===== src/rtl/updown_ctr_seq.sv =====
// -----------------------------------------------------------------------------
// updown_ctr_seq
//
// Command-driven initiator for the updown_ctr control interface.  Commands
// (LOAD / UP / DOWN / WAIT) arrive over a valid/ready handshake.  They are
// turned into cycle-accurate, registered load/din/up/enable strobes for the
// counter.  A reference model of the expected count runs alongside.  Any
// disagreement with the counter's count output raises a sticky error flag.
//
// Parameters
//   WIDTH     counter data width (din, count, exp_count)
//   LEN_W     width of the command cycle-count field
//
// Ports
//   clk        clock, all logic on the rising edge
//   reset      asynchronous active-low reset
//   cmd_valid  command present
//   cmd_ready  sequencer can accept a command (IDLE only)
//   cmd_op     00=LOAD, 01=UP, 10=DOWN, 11=WAIT
//   cmd_data   load value (LOAD only)
//   cmd_len    number of active cycles (UP/DOWN/WAIT)
//   load       counter load strobe
//   din        counter load data (holds the last loaded value)
//   up         counter direction, 1=increment (holds outside RUN)
//   enable     counter count enable
//   count      counter output feedback
//   busy       command in progress
//   done       one-cycle pulse in the first IDLE cycle after a command
//   exp_count  model of the expected counter value
//   chk_valid  model is valid (set by the first LOAD)
//   err        sticky mismatch flag
//   err_clr    synchronous clear of err (a coincident mismatch wins)
// -----------------------------------------------------------------------------
module updown_ctr_seq #(
   parameter int WIDTH = 32,
   parameter int LEN_W = 16
) (
   input  logic             clk,
   input  logic             reset,
   input  logic             cmd_valid,
   output logic             cmd_ready,
   input  logic [1:0]       cmd_op,
   input  logic [WIDTH-1:0] cmd_data,
   input  logic [LEN_W-1:0] cmd_len,
   output logic             load,
   output logic [WIDTH-1:0] din,
   output logic             up,
   output logic             enable,
   input  logic [WIDTH-1:0] count,
   output logic             busy,
   output logic             done,
   output logic [WIDTH-1:0] exp_count,
   output logic             chk_valid,
   output logic             err,
   input  logic             err_clr
);

   localparam logic [1:0] OP_LOAD = 2'b00;
   localparam logic [1:0] OP_UP   = 2'b01;
   localparam logic [1:0] OP_DOWN = 2'b10;
   localparam logic [1:0] OP_WAIT = 2'b11;

   typedef enum logic [1:0] {
      ST_IDLE = 2'd0,
      ST_LOAD = 2'd1,
      ST_RUN  = 2'd2,
      ST_WAIT = 2'd3
   } state_t;

   state_t             state_reg, state_next;
   logic [LEN_W-1:0]   len_reg, len_next;

   logic               load_reg, load_next;
   logic [WIDTH-1:0]   din_reg, din_next;
   logic               up_reg, up_next;
   logic               enable_reg, enable_next;
   logic               done_reg, done_next;
   logic [WIDTH-1:0]   exp_count_reg, exp_count_next;
   logic               chk_valid_reg, chk_valid_next;
   logic               err_reg, err_next;

   logic               accept;
   logic               len_zero;
   logic               last_cycle;
   logic               mismatch;

   // Ready is forced low while reset is held so that every output reads 0
   // during reset and ready appears as soon as reset is released.
   assign cmd_ready  = reset & (state_reg == ST_IDLE);
   assign accept     = cmd_valid & cmd_ready;
   assign len_zero   = (cmd_len == '0);

   // The remaining-cycle counter holds the number of active cycles still to
   // come, including the current one, so a value of 1 marks the final cycle.
   assign last_cycle = (state_reg == ST_LOAD) ||
                       (((state_reg == ST_RUN) || (state_reg == ST_WAIT)) &&
                        (len_reg == LEN_W'(1)));

   // The checker is live in every state once the model holds a loaded value.
   assign mismatch   = chk_valid_reg && (count != exp_count_reg);

   // -------------------------------------------------------------------------
   // State and datapath registers
   // -------------------------------------------------------------------------
   always_ff @(posedge clk or negedge reset) begin
      if (!reset) begin
         state_reg     <= ST_IDLE;
         len_reg       <= '0;
         load_reg      <= 1'b0;
         din_reg       <= '0;
         up_reg        <= 1'b0;
         enable_reg    <= 1'b0;
         done_reg      <= 1'b0;
         exp_count_reg <= '0;
         chk_valid_reg <= 1'b0;
         err_reg       <= 1'b0;
      end else begin
         state_reg     <= state_next;
         len_reg       <= len_next;
         load_reg      <= load_next;
         din_reg       <= din_next;
         up_reg        <= up_next;
         enable_reg    <= enable_next;
         done_reg      <= done_next;
         exp_count_reg <= exp_count_next;
         chk_valid_reg <= chk_valid_next;
         err_reg       <= err_next;
      end
   end

   // -------------------------------------------------------------------------
   // Next-state logic
   // -------------------------------------------------------------------------
   always_comb begin
      state_next = state_reg;
      len_next   = len_reg;
      unique case (state_reg)
         ST_IDLE: begin
            if (accept) begin
               unique case (cmd_op)
                  OP_LOAD: state_next = ST_LOAD;
                  OP_UP, OP_DOWN: begin
                     // A zero-length command has no active cycle at all;
                     // it stays in IDLE and only produces the done pulse.
                     if (!len_zero) begin
                        state_next = ST_RUN;
                        len_next   = cmd_len;
                     end
                  end
                  OP_WAIT: begin
                     if (!len_zero) begin
                        state_next = ST_WAIT;
                        len_next   = cmd_len;
                     end
                  end
                  default: state_next = ST_IDLE;
               endcase
            end
         end
         ST_LOAD: begin
            state_next = ST_IDLE;
         end
         ST_RUN, ST_WAIT: begin
            len_next = len_reg - LEN_W'(1);
            if (last_cycle) begin
               state_next = ST_IDLE;
            end
         end
         default: begin
            state_next = ST_IDLE;
            len_next   = '0;
         end
      endcase
   end

   // -------------------------------------------------------------------------
   // Output logic: computes the values the registered outputs take at the
   // next edge, so every counter strobe is driven straight from a flop.
   // -------------------------------------------------------------------------
   always_comb begin
      load_next      = (state_next == ST_LOAD);
      enable_next    = (state_next == ST_RUN);
      din_next       = din_reg;
      up_next        = up_reg;
      exp_count_next = exp_count_reg;
      chk_valid_next = chk_valid_reg;

      // Load data and direction are captured only at the accepting edge.
      if (accept && (cmd_op == OP_LOAD)) begin
         din_next = cmd_data;
      end
      if (accept && (state_next == ST_RUN)) begin
         up_next = (cmd_op == OP_UP);
      end

      // The model moves on the closing edge of each active cycle, the same
      // edge on which the counter itself updates.
      unique case (state_reg)
         ST_LOAD: begin
            exp_count_next = din_reg;
            chk_valid_next = 1'b1;
         end
         ST_RUN: begin
            exp_count_next = up_reg ? (exp_count_reg + WIDTH'(1))
                                    : (exp_count_reg - WIDTH'(1));
         end
         default: begin
            exp_count_next = exp_count_reg;
         end
      endcase

      // done marks the first IDLE cycle after a command: either the final
      // active cycle closes, or a zero-length command was just accepted.
      done_next = last_cycle ||
                  (accept && (cmd_op != OP_LOAD) && len_zero);

      // Sticky error: a mismatch takes priority over a coincident clear.
      err_next = mismatch | (err_reg & ~err_clr);
   end

   assign load      = load_reg;
   assign din       = din_reg;
   assign up        = up_reg;
   assign enable    = enable_reg;
   assign done      = done_reg;
   assign busy      = (state_reg != ST_IDLE);
   assign exp_count = exp_count_reg;
   assign chk_valid = chk_valid_reg;
   assign err       = err_reg;

endmodule


===== config.mk =====
export PLATFORM = asap7
export DESIGN_NAME = updown_ctr_seq
export DESIGN_NICKNAME = d
export VERILOG_FILES = /design/src/rtl/updown_ctr_seq.sv
export SDC_FILE = /design/constraint.sdc
export NUM_CORES = 1
export LEC_CHECK = 0
export CORE_UTILIZATION = 50
export CORNER = BC
export DETAILED_ROUTE_END_ITERATION = 6
export DONT_BUFFER_PORTS = 1
export PLACE_DENSITY = 0.78
export SYNTH_ARGS = -nofsm -noshare
export SYNTH_HDL_FRONTEND = slang
export SYNTH_SLANG_ARGS = --single-unit

===== constraint.sdc =====
# times in ps, capacitances in fF
create_clock -name clk -period 360 [get_ports clk]
set_clock_uncertainty 15 [all_clocks]
set_input_delay 36 -clock clk [delete_from_list [all_inputs] [get_ports clk]]
set_output_delay 36 -clock clk [all_outputs]
set_load 2 [all_outputs]

==> results.tsv <==
stage	metric	value	unit
floorplan	row count	53	
routing	vias per cell	7.81	
clock_network	Bufs on Longest Clock Path	2	
worst_setup_path	Crit. End Element	flop	
synthesis	register bit total from synthesis	88	
outcome	outcome	finished clean	
floorplan	Die Ht	16.5	um
hold_path	worst min path class	in -> async	
floorplan	Core Box Area	206	sq um
routing	via count	8651	
run	max_cap viols	0	
global_routing	GRT Overall Usage	12.0	%
routing	drt first-iter violations	234	
synthesis	register area share after synthesis	31.9	%
global_routing	vias in the first global route	7599	
clock_network	CTS clk-pin slew, worst paths	20	ps
power_and_ir_drop	post-layout power	0.000516	W
clock_network	Post-CTS Setup Bufs	0	
worst_setup_path	Worst Path Max Fanout	65	
synthesis	Syn Area/Cell	0.128	sq um
finish	diode count	0	
sta	Final min period	307	ps
global_routing	gr ovfl total	0	
synthesis	Synth Flop Type	DFFASRHQNx1	
finish	fill count	1062	
routing	post-DR wirelength/cell	2.47	um
sta	Final period util	85.3	%
global_routing	first-pass GRT wire length	4070	um
global_routing	largest net degree at the start of global routing	76	
placement	placed cell area	107	sq um
power_and_ir_drop	Peak VDD IR	0.00189	V
clock_network	clk sink count	88	
sta	final setup TNS	0	ps
clock_network	CTS tree	done	
sta	RSZ-0062 raised after global routing	no	
clock_network	CTS Buf Count	9	
routing	DRT Wirelength	2740	um
placement	routability congestion estimate	0.592	
floorplan	Starting Density	50.6	%
synthesis	YS warnings	1	
worst_setup_path	Req. time, crit path	382	ps
worst_setup_path	crit path kind	reg -> reg	
placement	Port Buf Inserts	0	
synthesis	number of library cell types mapped by synthesis	46	
synthesis	Async SR Flop Fraction	100	%
floorplan	IO Pins	158	
worst_setup_path	Worst R2R Path Depth	9	
synthesis	synthesized area	104	sq um
finish	Multi-input gate area	61.1	sq um
worst_setup_path	CP peak stage delay	47	ps
clock_network	Skew-Pair Late Insertion Delay	49	ps
worst_setup_path	crit path max-delay cell type	DFFASRHQNx1	
worst_setup_path	critical path launch point type	flop	
routing	ANT nets after route	0	
floorplan	Die W	16.5	um
clock_network	Root Driver	BUFx4	
sta	final count of hold timing violations	0	
clock_network	H-tree depth	3	
power_and_ir_drop	leak pwr	80.2	nW
worst_setup_path	worst path arrival time	329	ps
routing	DRC Markers	0	
finish	highest-count cells in the layout ignoring fill and taps	BUFx2 (141), INVx1 (98), AO21x1 (92)	
sta	Least-Margin Pin Slew	187	ps
synthesis	Mapped Cells	815	
finish	Reg area	33.4	sq um
sta	Max Freq	3260	MHz
clock_network	Hold Buf Count CTS	139	
finish	Final nets	1086	
placement	HPWL Detailed	1840	um
floorplan	die area	271	sq um
sta	endpoints failing setup	0	
finish	ratio of cells with drive above 1 in the final layout	35.5	%
finish	most common cell after layout, fill and taps aside	BUFx2	
worst_setup_path	crit-path cells	BUFx6f > NOR3x1 > AO32x1 > AO32x1 > AO21x1 > XNOR2x2 > AND2x2 > XNOR2x2 > AO21x1	
sta	final slew viol count	0	
finish	post-route cell area	119	sq um
power_and_ir_drop	Pwr per Cell Area	4330	nW/um^2
routing	1st-pass router iterations	4	
finish	Layout area overhead	14.0	%
sta	Slew headroom	41.7	%
## area by class of cell
| class | instances | share of cell area [%] |
|---|---|---|
| sequential | 88 | 28.0 |
| clock inverter | 3 | 0.184 |
| inverter | 101 | 3.75 |
| timing repair buffer | 155 | 9.84 |
| multi-input combinational | 556 | 51.4 |
| tie | 88 | 3.23 |
| clock buffer | 11 | 1.03 |
| tap | 106 | 2.60 |
## cells by family (layout without fill, tap and decap cells)
group	after synthesis	in the layout	synth area share, %
AO/OA/AOI/OAI	205	205	21.0
XOR/XNOR	85	85	13.1
adder cells (fa/ha/maj)	1	1	0.195
buffers and inverters	170	270	9.49
flip-flops	88	88	31.9
other	1	88	0.0419
AND/OR/NAND/NOR	265	265	24.2
## power breakdown
part	switching, W	total, W	leakage, nW	internal, W
Combinational	0.0000251	0.0000532	69.1	0.0000280
Clock	0.000127	0.000214	1.10	0.0000865
Sequential	0.0000000000000000000159	0.000248	9.96	0.000248
Total	0.000153	0.000516	80.2	0.000363
## critical path: cells and delay by family (launching register included)
kind / cells / cell delay, ps
compound gates: 4 / 92
buf+inv: 1 / 30
flops: 1 / 47
xor+xnor: 2 / 43
simple gates: 2 / 45
## cell usage after synthesis, drive strengths merged, types with 5 or more instances
| library cell | number | area share, % |
|---|---|---|
| INV | 101 | 4.3 |
| AO221 | 6 | 0.84 |
| AO21 | 93 | 7.8 |
| DFFASRHQN | 88 | 32 |
| AND5 | 14 | 1.6 |
| AO32 | 17 | 1.9 |
| AOI21 | 12 | 1.3 |
| BUF | 69 | 5.2 |
| AOI22 | 5 | 0.70 |
| NAND2 | 40 | 3.4 |
| AND4 | 36 | 3.5 |
| XNOR2 | 46 | 7.1 |
| OR3 | 13 | 1.1 |
| AND3 | 33 | 2.8 |
| OR4 | 12 | 1.2 |
| AND2 | 35 | 3.0 |
| NOR2 | 60 | 5.1 |
| OAI21 | 7 | 0.78 |
| XOR2 | 39 | 6.0 |
| OR5 | 11 | 1.2 |
| OA21 | 22 | 2.1 |
| OA211 | 30 | 3.4 |
## metrics by stage
stage / hold slack (ps) / util (%) / setup WS [ps] / std cells
4_1_cts: 0.582 / 57.6 / 61.7 / 1106
3_3_place_gp: 12.0 / 52.0 / 66.5 / 953
2_1_floorplan: 4.10 / - / 3.39 / 902
6_report: 2.89 / 57.7 / 52.9 / 1108
3_5_place_dp: 12.3 / 52.0 / 64.3 / 953
5_1_grt: 0.0283 / 57.7 / 51.8 / 1108
## metal layers
layer	vias up	part of all wire, %	global-route usage [%]	wire (um)
M1	3078	-	-	-
M2	4650	35	29.4	961
M3	828	46	22.8	1260
M4	95	15	3.88	417
M5	0	3.5	3.01	96
M6	0	0	0	0
M7	-	0	0	0
## final timing paths
kind                                 from                   endpoint  slack (ps)
max                        up$_DFFE_PN0P_  exp_count[21]$_DFFE_PN0P_          53
min                                 reset         din[8]$_DFFE_PN0P_           3
max reg2reg                up$_DFFE_PN0P_  exp_count[21]$_DFFE_PN0P_          53
min reg2reg                 err$_DFF_PN0_              err$_DFF_PN0_          36
max in group asynchronous           reset  exp_count[28]$_DFFE_PN0P_         255
min in group clk               cmd_len[9]     len_reg[9]$_DFFE_PN0P_           3
No activity file was read; power rests on OpenSTA's default activity.
